### src/rtl/rv_fetch_pkg.sv
// Shared fetch-side encodings: PC mux select codes, fetch-redirect FSM
// states and the trap cause raised for a misaligned branch target.
package rv_fetch_pkg;

  // PC mux select codes, shared with the stage-1 PC mux
  localparam logic [1:0] PC_SRC_BOOT = 2'b00;
  localparam logic [1:0] PC_SRC_EPC  = 2'b01;
  localparam logic [1:0] PC_SRC_TRAP = 2'b10;
  localparam logic [1:0] PC_SRC_NEXT = 2'b11;

  // Fetch-redirect FSM state encoding
  localparam logic [1:0] ST_BOOT = 2'b00;
  localparam logic [1:0] ST_RUN  = 2'b01;
  localparam logic [1:0] ST_TRAP = 2'b10;
  localparam logic [1:0] ST_EPC  = 2'b11;

  // Instruction-address-misaligned exception cause code
  localparam logic [3:0] CAUSE_INSTR_MISALIGNED = 4'd0;

  // Flush counter width
  localparam int FLUSH_CNT_W = 3;

endpackage

### src/rtl/pc_src_ctrl.sv
// Fetch-redirect controller for the stage-1 PC mux. Sequences boot fetch,
// trap entry, mret return and misaligned-branch traps; every redirect is
// held until the instruction bus accepts the fetch address, after which
// the front end is flushed for FLUSH_CYCLES more cycles.
module pc_src_ctrl
  import rv_fetch_pkg::*;
#(
  parameter int FLUSH_CYCLES = 2,
  parameter int PC_SRC_W     = 2
) (
  input  logic                clk_in,
  input  logic                rst_in,
  input  logic                ahb_ready_in,
  input  logic                stall_in,
  input  logic                branch_taken_in,
  input  logic                misaligned_instr_in,
  input  logic                trap_taken_in,
  input  logic                mret_in,
  output logic [PC_SRC_W-1:0] pc_src_out,
  output logic                pc_write_en_out,
  output logic                flush_out,
  output logic                misaligned_trap_out,
  output logic                redirect_busy_out
);

  localparam logic [FLUSH_CNT_W-1:0] FLUSH_LOAD = FLUSH_CNT_W'(FLUSH_CYCLES);

  logic [1:0]             state_q, state_d;
  logic [FLUSH_CNT_W-1:0] flush_cnt_q, flush_cnt_d;
  logic                   mis_trap_q, mis_trap_d;

  logic [1:0]             pc_src_s;
  logic                   pc_we_s;
  logic                   flush_s;
  logic                   busy_s;

  // Next-state, flush counter and output decode for the redirect FSM
  always_comb begin
    state_d     = state_q;
    flush_cnt_d = flush_cnt_q;
    mis_trap_d  = 1'b0;
    pc_src_s    = PC_SRC_BOOT;
    pc_we_s     = 1'b0;
    flush_s     = 1'b1;
    busy_s      = 1'b1;

    case (state_q)
      ST_BOOT: begin
        pc_src_s = PC_SRC_BOOT;
        pc_we_s  = ahb_ready_in;
        if (ahb_ready_in) begin
          state_d     = ST_RUN;
          flush_cnt_d = FLUSH_LOAD;
        end else begin
          state_d = ST_BOOT;
        end
      end

      ST_RUN: begin
        pc_src_s = PC_SRC_NEXT;
        busy_s   = 1'b0;
        if (flush_cnt_q != {FLUSH_CNT_W{1'b0}}) begin
          flush_cnt_d = flush_cnt_q - {{(FLUSH_CNT_W-1){1'b0}}, 1'b1};
        end else begin
          flush_cnt_d = {FLUSH_CNT_W{1'b0}};
        end
        // Redirects never load the PC here; the target is loaded once the
        // bus accepts it from the TRAP/EPC state.
        if (trap_taken_in) begin
          state_d = ST_TRAP;
          pc_we_s = 1'b0;
          flush_s = 1'b1;
        end else if (mret_in) begin
          state_d = ST_EPC;
          pc_we_s = 1'b0;
          flush_s = 1'b1;
        end else if (branch_taken_in && misaligned_instr_in) begin
          state_d    = ST_TRAP;
          pc_we_s    = 1'b0;
          flush_s    = 1'b1;
          mis_trap_d = 1'b1;
        end else begin
          state_d = ST_RUN;
          pc_we_s = ahb_ready_in && !stall_in;
          flush_s = (flush_cnt_q != {FLUSH_CNT_W{1'b0}});
        end
      end

      ST_TRAP: begin
        pc_src_s = PC_SRC_TRAP;
        pc_we_s  = ahb_ready_in;
        // A late mret is dropped; the CSR unit re-issues it if still needed.
        if (ahb_ready_in) begin
          state_d     = ST_RUN;
          flush_cnt_d = FLUSH_LOAD;
        end else begin
          state_d = ST_TRAP;
        end
      end

      ST_EPC: begin
        pc_src_s = PC_SRC_EPC;
        pc_we_s  = ahb_ready_in;
        // A trap arriving during the mret return takes over the redirect.
        if (trap_taken_in) begin
          state_d = ST_TRAP;
        end else if (ahb_ready_in) begin
          state_d     = ST_RUN;
          flush_cnt_d = FLUSH_LOAD;
        end else begin
          state_d = ST_EPC;
        end
      end

      default: begin
        state_d     = ST_BOOT;
        flush_cnt_d = {FLUSH_CNT_W{1'b0}};
      end
    endcase

    // While reset is held, present the boot redirect regardless of state.
    if (rst_in) begin
      pc_src_s   = PC_SRC_BOOT;
      pc_we_s    = 1'b0;
      flush_s    = 1'b1;
      busy_s     = 1'b1;
      mis_trap_d = 1'b0;
    end else begin
      mis_trap_d = mis_trap_d;
    end
  end

  // State, flush counter and misaligned-pulse registers
  always_ff @(posedge clk_in) begin
    if (rst_in) begin
      state_q     <= ST_BOOT;
      flush_cnt_q <= {FLUSH_CNT_W{1'b0}};
      mis_trap_q  <= 1'b0;
    end else begin
      state_q     <= state_d;
      flush_cnt_q <= flush_cnt_d;
      mis_trap_q  <= mis_trap_d;
    end
  end

  assign pc_src_out          = PC_SRC_W'(pc_src_s);
  assign pc_write_en_out     = pc_we_s;
  assign flush_out           = flush_s;
  assign redirect_busy_out   = busy_s;
  assign misaligned_trap_out = mis_trap_q;

endmodule

### config.mk
export PLATFORM = ihp-sg13g2
export DESIGN_NAME = pc_src_ctrl
export DESIGN_NICKNAME = d
export VERILOG_FILES = /design/src/rtl/rv_fetch_pkg.sv /design/src/rtl/pc_src_ctrl.sv
export SDC_FILE = /design/constraint.sdc
export NUM_CORES = 1
export LEC_CHECK = 0
export BUFFER_PORTS_ARGS = -buffer_cell sg13g2_buf_2
export CAP_MARGIN = 20
export CORE_AREA = 18 18 81 84
export CTS_BUF_LIST = sg13g2_buf_4 sg13g2_buf_8
export DETAILED_ROUTE_END_ITERATION = 12
export DIE_AREA = 0 0 99 102
export GPL_TIMING_DRIVEN = 0
export HOLD_SLACK_MARGIN = 0.12
export PLACE_DENSITY_LB_ADDON = 0.1
export SKIP_LAST_GASP = 1
export SLEW_MARGIN = 20
export SYNTH_ARGS = -nofsm -noshare
export SYNTH_HDL_FRONTEND = slang
export SYNTH_SLANG_ARGS = --single-unit
### constraint.sdc
create_clock -name clk_in -period 2.9 [get_ports clk_in]
set_clock_uncertainty 0.2 [all_clocks]
set_input_delay 0.435 -clock clk_in [delete_from_list [all_inputs] [get_ports clk_in]]
set_output_delay 0.435 -clock clk_in [all_outputs]
set_load 0.01 [all_outputs]
==> Word level (Yosys, flattened, before mapping) <==
Cells that the tools add are included.
{ "totals": {"reg_bits": 6, "inputBits": 8, "out_inout_bits": 6} }
{ "op_classes": {"add_sub_neg": 1, "n_eq_ne": 4, "mux": 27, "bitwise": 1, "n_reduce_logical": 8} }
{ "op_table": {"columns": ["operator", "n"], "rows": [
  ["$pmux W2 S4", 2],
  ["$mux W2", 7],
  ["$mux W1", 13],
  ["$mux W3", 3],
  ["$pmux W3 S3", 1],
  ["$eq A2 B2 Y1 const B", 2],
  ["$reduce_or A4 Y1", 1],
  ["$reduce_bool A3 Y1", 1],
  ["$reduce_or A3 Y1", 1],
  ["$sub A3 B1 Y3 const B", 1],
  ["$eq A2 B1 Y1 const B", 1],
  ["$logic_and A1 B1 Y1", 2],
  ["$logic_not A2 Y1", 1],
  ["$ne A2 B2 Y1 const B", 1],
  ["$pmux W1 S2", 1],
  ["$reduce_or A2 Y1", 1],
  ["$logic_not A1 Y1", 1],
  ["$not A1 Y1", 1]
]} }

==> Depth between registers and ports, before layout <==
Gate-level depths: netlist (run 1).
{ "logic_depth": {"ltp_word": 7, "mapped_depth": 4, "mapped_depth_nobuf": 4} }

==> Least setup slack after synthesis (run 1) <==
No wires, ideal clock.
{ "synth_path": {"kind": "input to output", "from": "input port misaligned_instr_in", "to": "output port pc_write_en_out", "t_arrival_ns": 0.847, "slack_ns": 1.418, "path_stages": 4, "path_cell_list": "and2_1 -> nor3_1 -> a21oi_1 -> nor3_1"} }
{ "synth_between": {"elab_chain_cells": 6} }
{ "synth_lines": {"columns": ["element", "line", "rtl"], "rows": [
  ["start: declaration", "pc_src_ctrl.sv:16", "input logic misaligned_instr_in,"],
  ["$logic_and A1 B1 Y1", "pc_src_ctrl.sv:77", "end else if (branch_taken_in && misaligned_instr_in) begin"],
  ["$mux W1", "pc_src_ctrl.sv:77", null],
  ["$mux W1", "pc_src_ctrl.sv:73", "end else if (mret_in) begin"],
  ["$mux W1", "pc_src_ctrl.sv:69", "if (trap_taken_in) begin"],
  ["$pmux W1 S2", "pc_src_ctrl.sv:47", "case (state_q)"],
  ["$mux W1", "pc_src_ctrl.sv:122", "if (rst_in) begin"],
  ["end: declaration", "pc_src_ctrl.sv:20", "output logic pc_write_en_out,"]
]} }
No other way between the ends.

==> Worst setup path in the final report (run 1) <==
Same ends and word-level chain as after synthesis.

==> results of run 1 <==
==> flip-flops by register name, summed over array words and instances (netlist names) <==
name,cells
flush_cnt_q,3
state_q,2
misaligned_trap_out,1
==> where the power goes <==
group	internal [mW]	switching (mW)	total [mW]
Clock	0.0377	0.0211	0.0590
Sequential	0.116	0.00274	0.119
Combinational	0.0103	0.0117	0.0220
Total	0.164	0.0355	0.200
==> cell usage after synthesis <==
cell type and instances:
buf_1 1, nand2b_1 1, nand3b_1 1, or2_2 1, nand3_1 1, a221oi_1 1, a21oi_1 7, nor3_1 3
nor2_1 6, inv_1 4, tiehi 1, dfrbpq_1 6, and2_1 1, or2_1 1, nand2b_2 1, nand2_1 2
o21ai_1 4, nor4_1 3, nor2b_1 2
==> cells by family after synthesis <==
logic type / count (synthesis) / synth area share, %
compound gates: 12 / 17.5
buf+inv: 5 / 4.43
flops: 6 / 44.9
other cells: 1 / 1.11
simple gates: 23 / 32.1
==> worst min-delay path by stage <==
stage,startpoint,end,slack [ns]
after detailed placement,flush_cnt_q[0],flush_cnt_q[0],0.13
after global routing,flush_cnt_q[0],flush_cnt_q[0],0.17
after floorplan,flush_cnt_q[0],flush_cnt_q[0],0.10
after CTS,flush_cnt_q[0],flush_cnt_q[0],0.14
after global placement,flush_cnt_q[0],flush_cnt_q[0],0.13
final,flush_cnt_q[0],flush_cnt_q[0],0.14
==> per-stage QoR <==
step	utilization [%]	setup slack [ns]	std cells	power, mW	instance area [µm²]
floorplan	-	1.42	52	0.132	691
global placement	20.0	1.18	64	0.142	800
detailed placement	20.1	1.19	65	0.142	807
CTS	21.2	1.19	68	0.203	851
global route	21.2	1.16	68	0.211	851
finish	21.2	1.19	68	0.200	851
==> critical path: cells and delay by family <==
kind	cells	cell delay [ns]
buffers and inverters	2	0.17
and+or+nand+nor	3	0.36
AOI/OAI and AO/OA	1	0.10
==> per-layer routing <==
| layer | part of all wire [%] | GRT usage [%] | up-vias |
|---|---|---|---|
| Metal5 | 0 | 0 | - |
| Metal4 | 0.14 | 0 | 0 |
| Metal3 | 43 | 3.64 | 2 |
| Metal2 | 57 | 5.69 | 142 |
| Metal1 | - | - | 202 |
==> final cells by class <==
class	instances	area (µm²)
inverters	4	21.8
multi-input cells	35	325
plain buffers	1	7.26
clock buffers	3	43.5
repair buffers	13	116
fillers	301	3160
tie cells	6	43.5
flip-flops and latches	6	294
==> cells in the final DEF, fill, tap and decap left out <==
master    instances
nand2b_1          1
nor3_1            3
nor2_1            6
inv_1             4
o21ai_1           4
dfrbpq_1          6
buf_2            12
buf_1             2
nand2b_2          1
a21oi_1           7
or2_2             1
and2_1            1
or2_1             1
nand3_1           1
nand3b_1          1
tiehi             6
a221oi_1          1
nor2b_1           2
buf_4             3
nor4_1            3
nand2_1           2
==> summary.txt, run 1 <==
Placement
  • IO buf count: 12
  • Placer Congestion: 0.470
  • DP HPWL: 1.18 mm

Floorplanning
  • Die Ht: 102 µm
  • I/O pin cnt: 14
  • Site Rows: 17
  • Die X: 99 µm
  • Core area: 0.00401 mm²
  • Die area: 0.0101 mm²
  • Initial core utilization: 16.3%
  • Tapcell count: 0

Global routing
  • Total gr overflow: 0
  • Vias in the first global route: 371
  • GRT Util Overall: 2.28%
  • Global-route wire length before repair: 2.30 mm
  • Largest net degree at the start of global routing: 9
  • Initial antenna violation count: 0

Clock network
  • CTS buffer count: 3
  • TritonCTS clock tree: built
  • Root buf cell: buf_4
  • Cts hold-fix bufs: 0
  • Clock Latency Late Sink: 0.16 ns
  • Reg clk slew, reported paths: 0.03 ns
  • Post-CTS sizing: 0
  • Clock sink count: 6
  • Postcts setup bufs: 0
  • Max clock buf depth: 2
  • Htree depth: 1

Worst setup path
  • CP arrival: 1.07 ns
  • Worst r2r dst: flush_cnt_q[1]
  • CP max stage cell: nor3_1
  • CP Capture Type: primary output
  • Type of origin of the critical path: primary input
  • Reg2Reg Depth: 4
  • Max FO, Critical Path: 3
  • RR Startpoint: state_q[1]
  • Critical path type: primary input to primary output
  • Max stage delay on crit path: 0.17 ns
  • R2r setup slk: 1.84 ns
  • Crit. Startpoint: misaligned_instr_in
  • Critical path, cell by cell: buf_2, and2_1, nor3_1, a21oi_1, nor3_1, buf_2
  • WP data required: 2.27 ns
  • Worst Setup EP: pc_write_en_out

Synth
  • Top cells by area in the synthesized netlist: dfrbpq_1 (45%), a21oi_1 (9.7%), nor2_1 (6.6%)
  • Post-synth top area cell: dfrbpq_1
  • Synthesis warning total: 1
  • Synth top area share: 44.9%
  • Post-Synthesis Cells: 47
  • Synth Cell Area: 655 µm²
  • Post-synth cell types: 19
  • Syn avg cell area: 13.9 µm²
  • Sequential cell area fraction in the yosys report: 44.9%
  • Yosys reg bits: 6

Pwr
  • Worst VDD drop: 867 µV
  • Cell Pwr Density: 235 mW/mm²
  • P_leak: 197 nW

Finish
  • Inserted Diodes: 0
  • Syn-to-layout area delta: 29.9%
  • Proportion of layout cells with a drive suffix above 1: 25.0%
  • Layout Nets: 78

STA
  • Hold slack: 0.140 ns
  • Tmin final: 1.71 ns
  • Worst-margin pin slew: 0.185 ns
  • Max_slew headroom: 92.6%
  • Max-fanout violation count: 0
  • Hold Fails Final Rpt: 0
  • Fin crit share: 58.9%
  • # setup viols final: 0
  • Final Slew Violations: 0
  • Fmax achieved: 586 MHz
  • RSZ-0062 raised after global routing: no
  • Post-Route Setup TNS: 0 ns

Routing
  • Number of remaining DRC errors: 0
  • Antenna Nets Post-Route: 0
  • Number of detailed-route iterations in the first pass: 2
  • DR vias: 346
  • Wire length on Metal3: 613 µm
  • Routed len/inst: 21.0 µm
  • First DRT Iteration DRCs: 21
  • Metal4 wire len: 2 µm
  • Via-to-Cell Ratio: 5.09
  • WL final: 1.43 mm
  • Wl on Metal2: 814 µm

Outcome
  • Outcome: finished, final reports clean

Min path
  • Hold WC Path Type: register to register
  • Worst hold path depth: 2

Flow run
  • Number of max-cap violations: 0
No activity file was read; power rests on OpenSTA's default activity.
==> run 2: changes to the inputs <==
Clock period 2.9 ns to 1.45 ns, I/O delays scaled along.
==> summary.txt, run 2 (same netlist as run 1, synthesis figures left out) <==
Finish
  • Fillers: 297
  • Finished Core Util: 22.9%
  • Most common cell after layout, fill and taps aside: buf_2
  • Biggest register: flush_cnt_q
  • Inserted Diodes: 0
  • Proportion of layout cells with a drive suffix above 1: 23.6%
  • Largest register FFs: 3
  • Syn-to-layout area delta: 39.9%
  • Layout Nets: 82
  • Final instance area: 916 µm²
  • Commonest cells after routing, fill and taps aside: buf_2 (12), a21oi_1 (7), nor2_1 (6), dfrbpq_1 (6), tiehi (6)

Worst setup path
  • CP top delay family: simple AND/OR/NAND/NOR gates
  • Critical path type: register to register
  • Max FO, Critical Path: 7
  • WP data required: 1.29 ns
  • Buf/Inv on CP: 1
  • Type of origin of the critical path: register
  • Max stage delay on crit path: 0.39 ns
  • CP arrival: 1.23 ns
  • CP Capture Type: register
  • Critical path, cell by cell: nand2b_2, or2_2, nor4_1, dlygate4sd3_1
  • CP max stage cell: dlygate4sd3_1

Routing
  • Wire length on Metal3: 620 µm
  • First DRT Iteration DRCs: 29
  • WL final: 1.46 mm
  • Routed len/inst: 20.3 µm
  • Via-to-Cell Ratio: 5.08
  • Antenna Nets Post-Route: 0
  • Metal4 wire len: 13 µm
  • Number of detailed-route iterations in the first pass: 4
  • Wl on Metal2: 827 µm
  • Number of remaining DRC errors: 0
  • DR vias: 366

Clock network
  • Root buf cell: buf_4
  • Clock sink count: 6
  • Max clock buf depth: 2
  • TritonCTS clock tree: built
  • Htree depth: 1
  • Reg clk slew, reported paths: 0.03 ns
  • Clock Latency Late Sink: 0.16 ns
  • CTS buffer count: 3

Pwr
  • P_leak: 195 nW
  • Worst VDD drop: 1760 µV
  • Cell Pwr Density: 441 mW/mm²

STA
  • Worst-margin pin slew: 0.185 ns
  • Hold Fails Final Rpt: 0
  • Hold slack: 0.136 ns
  • Fmax achieved: 723 MHz
  • Tmin final: 1.38 ns
  • Max_slew headroom: 92.6%
  • Worst setup margin: 0.0674 ns
  • Max-fanout violation count: 0
  • Fin crit share: 95.4%
  • # setup viols final: 0
  • Final Slew Violations: 0
  • Post-Route Setup TNS: 0 ns
  • RSZ-0062 raised after global routing: no

Placement
  • Worst slack, placed: 0.175 ns
  • Placer Congestion: 0.470
  • Area after DPL: 807 µm²
  • DP HPWL: 1.18 mm
  • IO buf count: 12

Global routing
  • Largest net degree at the start of global routing: 9
  • Initial antenna violation count: 0
  • Global-route wire length before repair: 2.35 mm
  • GRT Util Overall: 2.30%
  • Total gr overflow: 0
  • Vias in the first global route: 383

Outcome
  • Outcome: finished, final reports clean

Floorplanning
  • Die area: 0.0101 mm²
  • Initial core utilization: 16.3%
  • Die Ht: 102 µm
  • Core area: 0.00401 mm²
  • Die X: 99 µm
  • I/O pin cnt: 14
  • Tapcell count: 0
  • Site Rows: 17

Flow run
  • Number of max-cap violations: 0

Min path
  • Hold WC Path Type: primary input to register
run 2: cell count changes in the layout (fill, tap and decap cells not counted), sizes merged:
| cell | previous run | this run |
|---|---|---|
| dlygate4sd3 | 0 | 4 |
run 2: cell type report:
| class | instances | area (µm²) | share of cell area, % |
|---|---|---|---|
| tie | 6 | 43.5 | 4.75 |
| buffer | 1 | 7.26 | 0.792 |
| clock buffer | 3 | 43.5 | 4.75 |
| timing repair buffer | 17 | 181 | 19.8 |
| multi-input combinational | 35 | 325 | 35.4 |
| sequential | 6 | 294 | 32.1 |
| inverter | 4 | 21.8 | 2.38 |
run 2: repair_timing:
action,CTS,global route
hold endpoints to repair,4,0
hold buffers,4,0
resized for setup,0,0
setup buffers,0,0
run 2: tightest hold or removal path, stage by stage:
cell	delay [ns]
buf_2	0.09
a21oi_1	0.05
a21oi_1	0.07
nor2_1	0.03
run 2: routing by layer:
layer,part of all wire [%],GRT usage [%],vias up
Metal2,57,5.83,153
Metal3,42,3.60,3
Metal5,0,0,-
Metal4,0.89,0,0
Metal1,-,-,210
run 2: worst paths after layout:
check | slack, ns | start | to | depth (start not counted)
setup / recovery | 0.07 | state_q[1] | misaligned_trap_out | 4
hold / removal | 0.14 | trap_taken_in | state_q[0] | 4
setup reg to reg | 0.07 | state_q[1] | misaligned_trap_out | 4
hold reg to reg | 0.14 | flush_cnt_q[0] | flush_cnt_q[0] | 2
run 2: through the flow:
step                      power (mW)  instances
after CTS                      0.411         72
after global routing           0.427         72
after floorplan                0.265         52
final                          0.404         72
after detailed placement       0.284         65
after global placement         0.284         64
run 2: power breakdown:
part	switching (mW)	internal [mW]
combinational	0.0238	0.0251
sequential	0.00558	0.232
clock	0.0418	0.0754
==> run 3: changes to the inputs <==
Settings changed: ABC_AREA set to 1.
==> summary.txt, run 3 <==
Floorplanning
  • Core area: 0.00401 mm²
  • I/O pin cnt: 14
  • Die Ht: 102 µm
  • Site Rows: 17
  • Die area: 0.0101 mm²
  • Tapcell count: 0
  • Die X: 99 µm
  • Initial core utilization: 17.8%

Worst setup path
  • CP Capture Type: register
  • WP data required: 1.29 ns
  • CP top delay family: buffers and inverters
  • Top cell by count, worst path: dlygate4sd3_1
  • Critical path, cell by cell: buf_2, dlygate4sd3_1, nor3_1, o21ai_1, dlygate4sd3_1
  • Critical path type: primary input to register
  • Buf/Inv on CP: 3
  • Type of origin of the critical path: primary input
  • CP max stage cell: dlygate4sd3_1
  • Max FO, Critical Path: 2
  • Max stage delay on crit path: 0.39 ns
  • CP arrival: 1.24 ns

Finish
  • Most common cell after layout, fill and taps aside: nand2_1
  • Biggest register: flush_cnt_q
  • Largest register FFs: 3
  • Commonest cells after routing, fill and taps aside: nand2_1 (16), buf_2 (13), nor2_1 (6), dfrbpq_1 (6), tiehi (6)
  • Layout Nets: 96
  • Syn-to-layout area delta: 42.1%
  • Fin cells: 86
  • Finished Core Util: 25.3%
  • Final instance area: 0.00102 mm²
  • Inserted Diodes: 0
  • Proportion of layout cells with a drive suffix above 1: 24.4%

Global routing
  • Largest net degree at the start of global routing: 8
  • GRT Util Overall: 2.66%
  • Initial antenna violation count: 0
  • Vias in the first global route: 450
  • Global-route wire length before repair: 2.74 mm
  • Total gr overflow: 0

STA
  • Hold Fails Final Rpt: 0
  • Hold slack: 0.122 ns
  • Worst setup margin: 0.0582 ns
  • Post-Route Setup TNS: 0 ns
  • # setup viols final: 0
  • Final Slew Violations: 0
  • Worst-margin pin slew: 0.161 ns
  • Tmin final: 1.39 ns
  • Fmax achieved: 718 MHz
  • Max_slew headroom: 93.6%
  • Fin crit share: 96.0%
  • Max-fanout violation count: 0
  • RSZ-0062 raised after global routing: no

Pwr
  • Total power draw: 0.418 mW
  • P_leak: 186 nW
  • Worst VDD drop: 1730 µV
  • Cell Pwr Density: 412 mW/mm²

Synth
  • Post-Synthesis Cells: 57
  • Synthesis warning total: 1
  • Most common cell in the netlist: nand2_1
  • Synth top cells by count: nand2_1 (16), dfrbpq_1 (6), nor2_1 (6), inv_1 (5), nand3_1 (4)
  • Yosys reg bits: 6
  • Synth top area share: 41.1%
  • Post-synth cell types: 17
  • Sequential cell area fraction in the yosys report: 41.1%
  • Post-synth top area cell: dfrbpq_1
  • Synth Cell Area: 715 µm²
  • Primary FF master, synth: dfrbpq_1
  • Syn avg cell area: 12.5 µm²
  • Top cells by area in the synthesized netlist: dfrbpq_1 (41%), nand2_1 (16%), nor2_1 (6.1%)

Routing
  • DR vias: 411
  • Number of detailed-route iterations in the first pass: 2
  • Via-to-Cell Ratio: 4.78
  • Wl on Metal2: 979 µm
  • Number of remaining DRC errors: 0
  • First DRT Iteration DRCs: 11
  • Routed len/inst: 18.7 µm
  • Antenna Nets Post-Route: 0
  • WL final: 1.61 mm
  • Metal4 wire len: 3 µm
  • Wire length on Metal3: 623 µm

Clock network
  • Clock sink count: 6
  • TritonCTS clock tree: built
  • Htree depth: 1
  • CTS buffer count: 3
  • Post-CTS sizing: 0
  • Root buf cell: buf_4
  • Clock Latency Late Sink: 0.16 ns
  • Reg clk slew, reported paths: 0.03 ns
  • Max clock buf depth: 2

Placement
  • DP Cell Count: 75
  • IO buf count: 13
  • Worst slack, placed: 0.255 ns
  • DP HPWL: 1.29 mm
  • Placer Congestion: 0.459
  • Area after DPL: 869 µm²

Outcome
  • Outcome: finished, final reports clean

Flow run
  • Number of max-cap violations: 0

Min path
  • Hold WC Path Type: register to register
## run 3: final timing paths
| check | startpoint | to | slack [ns] | cells past startpoint |
|---|---|---|---|---|
| setup / recovery | mret_in | state_q[0] | 0.06 | 5 |
| hold / removal | flush_cnt_q[1] | flush_cnt_q[1] | 0.12 | 2 |
| setup reg to reg | state_q[0] | misaligned_trap_out | 0.18 | 5 |
| hold reg to reg | flush_cnt_q[1] | flush_cnt_q[1] | 0.12 | 2 |
## run 3: logic make-up (layout without fill, tap and decap cells)
family	Yosys count	count (layout)	synth area share [%]
AO/OA/AOI/OAI	5	5	6.35
buffers and inverters	6	30	5.33
AND/OR/NAND/NOR	39	39	46.2
other	1	6	1.02
flip-flops	6	6	41.1
## run 3: power by group
| part | switching (mW) | internal (mW) |
|---|---|---|
| Clock | 0.0428 | 0.0754 |
| Sequential | 0.00560 | 0.233 |
| Combinational | 0.0310 | 0.0301 |
| Total | 0.0794 | 0.339 |
## run 3: timing repair
item                                   in CTS  in global routing
endpoints found under the hold margin       3                  0
setup buffers                               0                  3
setup endpoints to repair                   0                  1
hold buffers                                5                  0
## run 3: tightest hold or removal path, cell delays in order, from the launching register on
cell      delay [ns]
dfrbpq_1        0.19
nor2_1          0.06
nor2_1          0.04
## run 3: cell type report
| cell class | instances | area (µm²) |
|---|---|---|
| tie | 6 | 43.5 |
| clock buffer | 3 | 43.5 |
| sequential | 6 | 294 |
| inverter | 6 | 38.1 |
| multi-input combinational | 44 | 376 |
| timing repair buffer | 21 | 221 |
| fill | 308 | 2990 |
## run 3: metal layers
layer	share of wire (%)	vias up	GRT usage [%]
Metal1	-	239	-
Metal2	61	170	7.19
Metal3	39	2	3.79
Metal4	0.19	0	0
Metal5	0	-	0
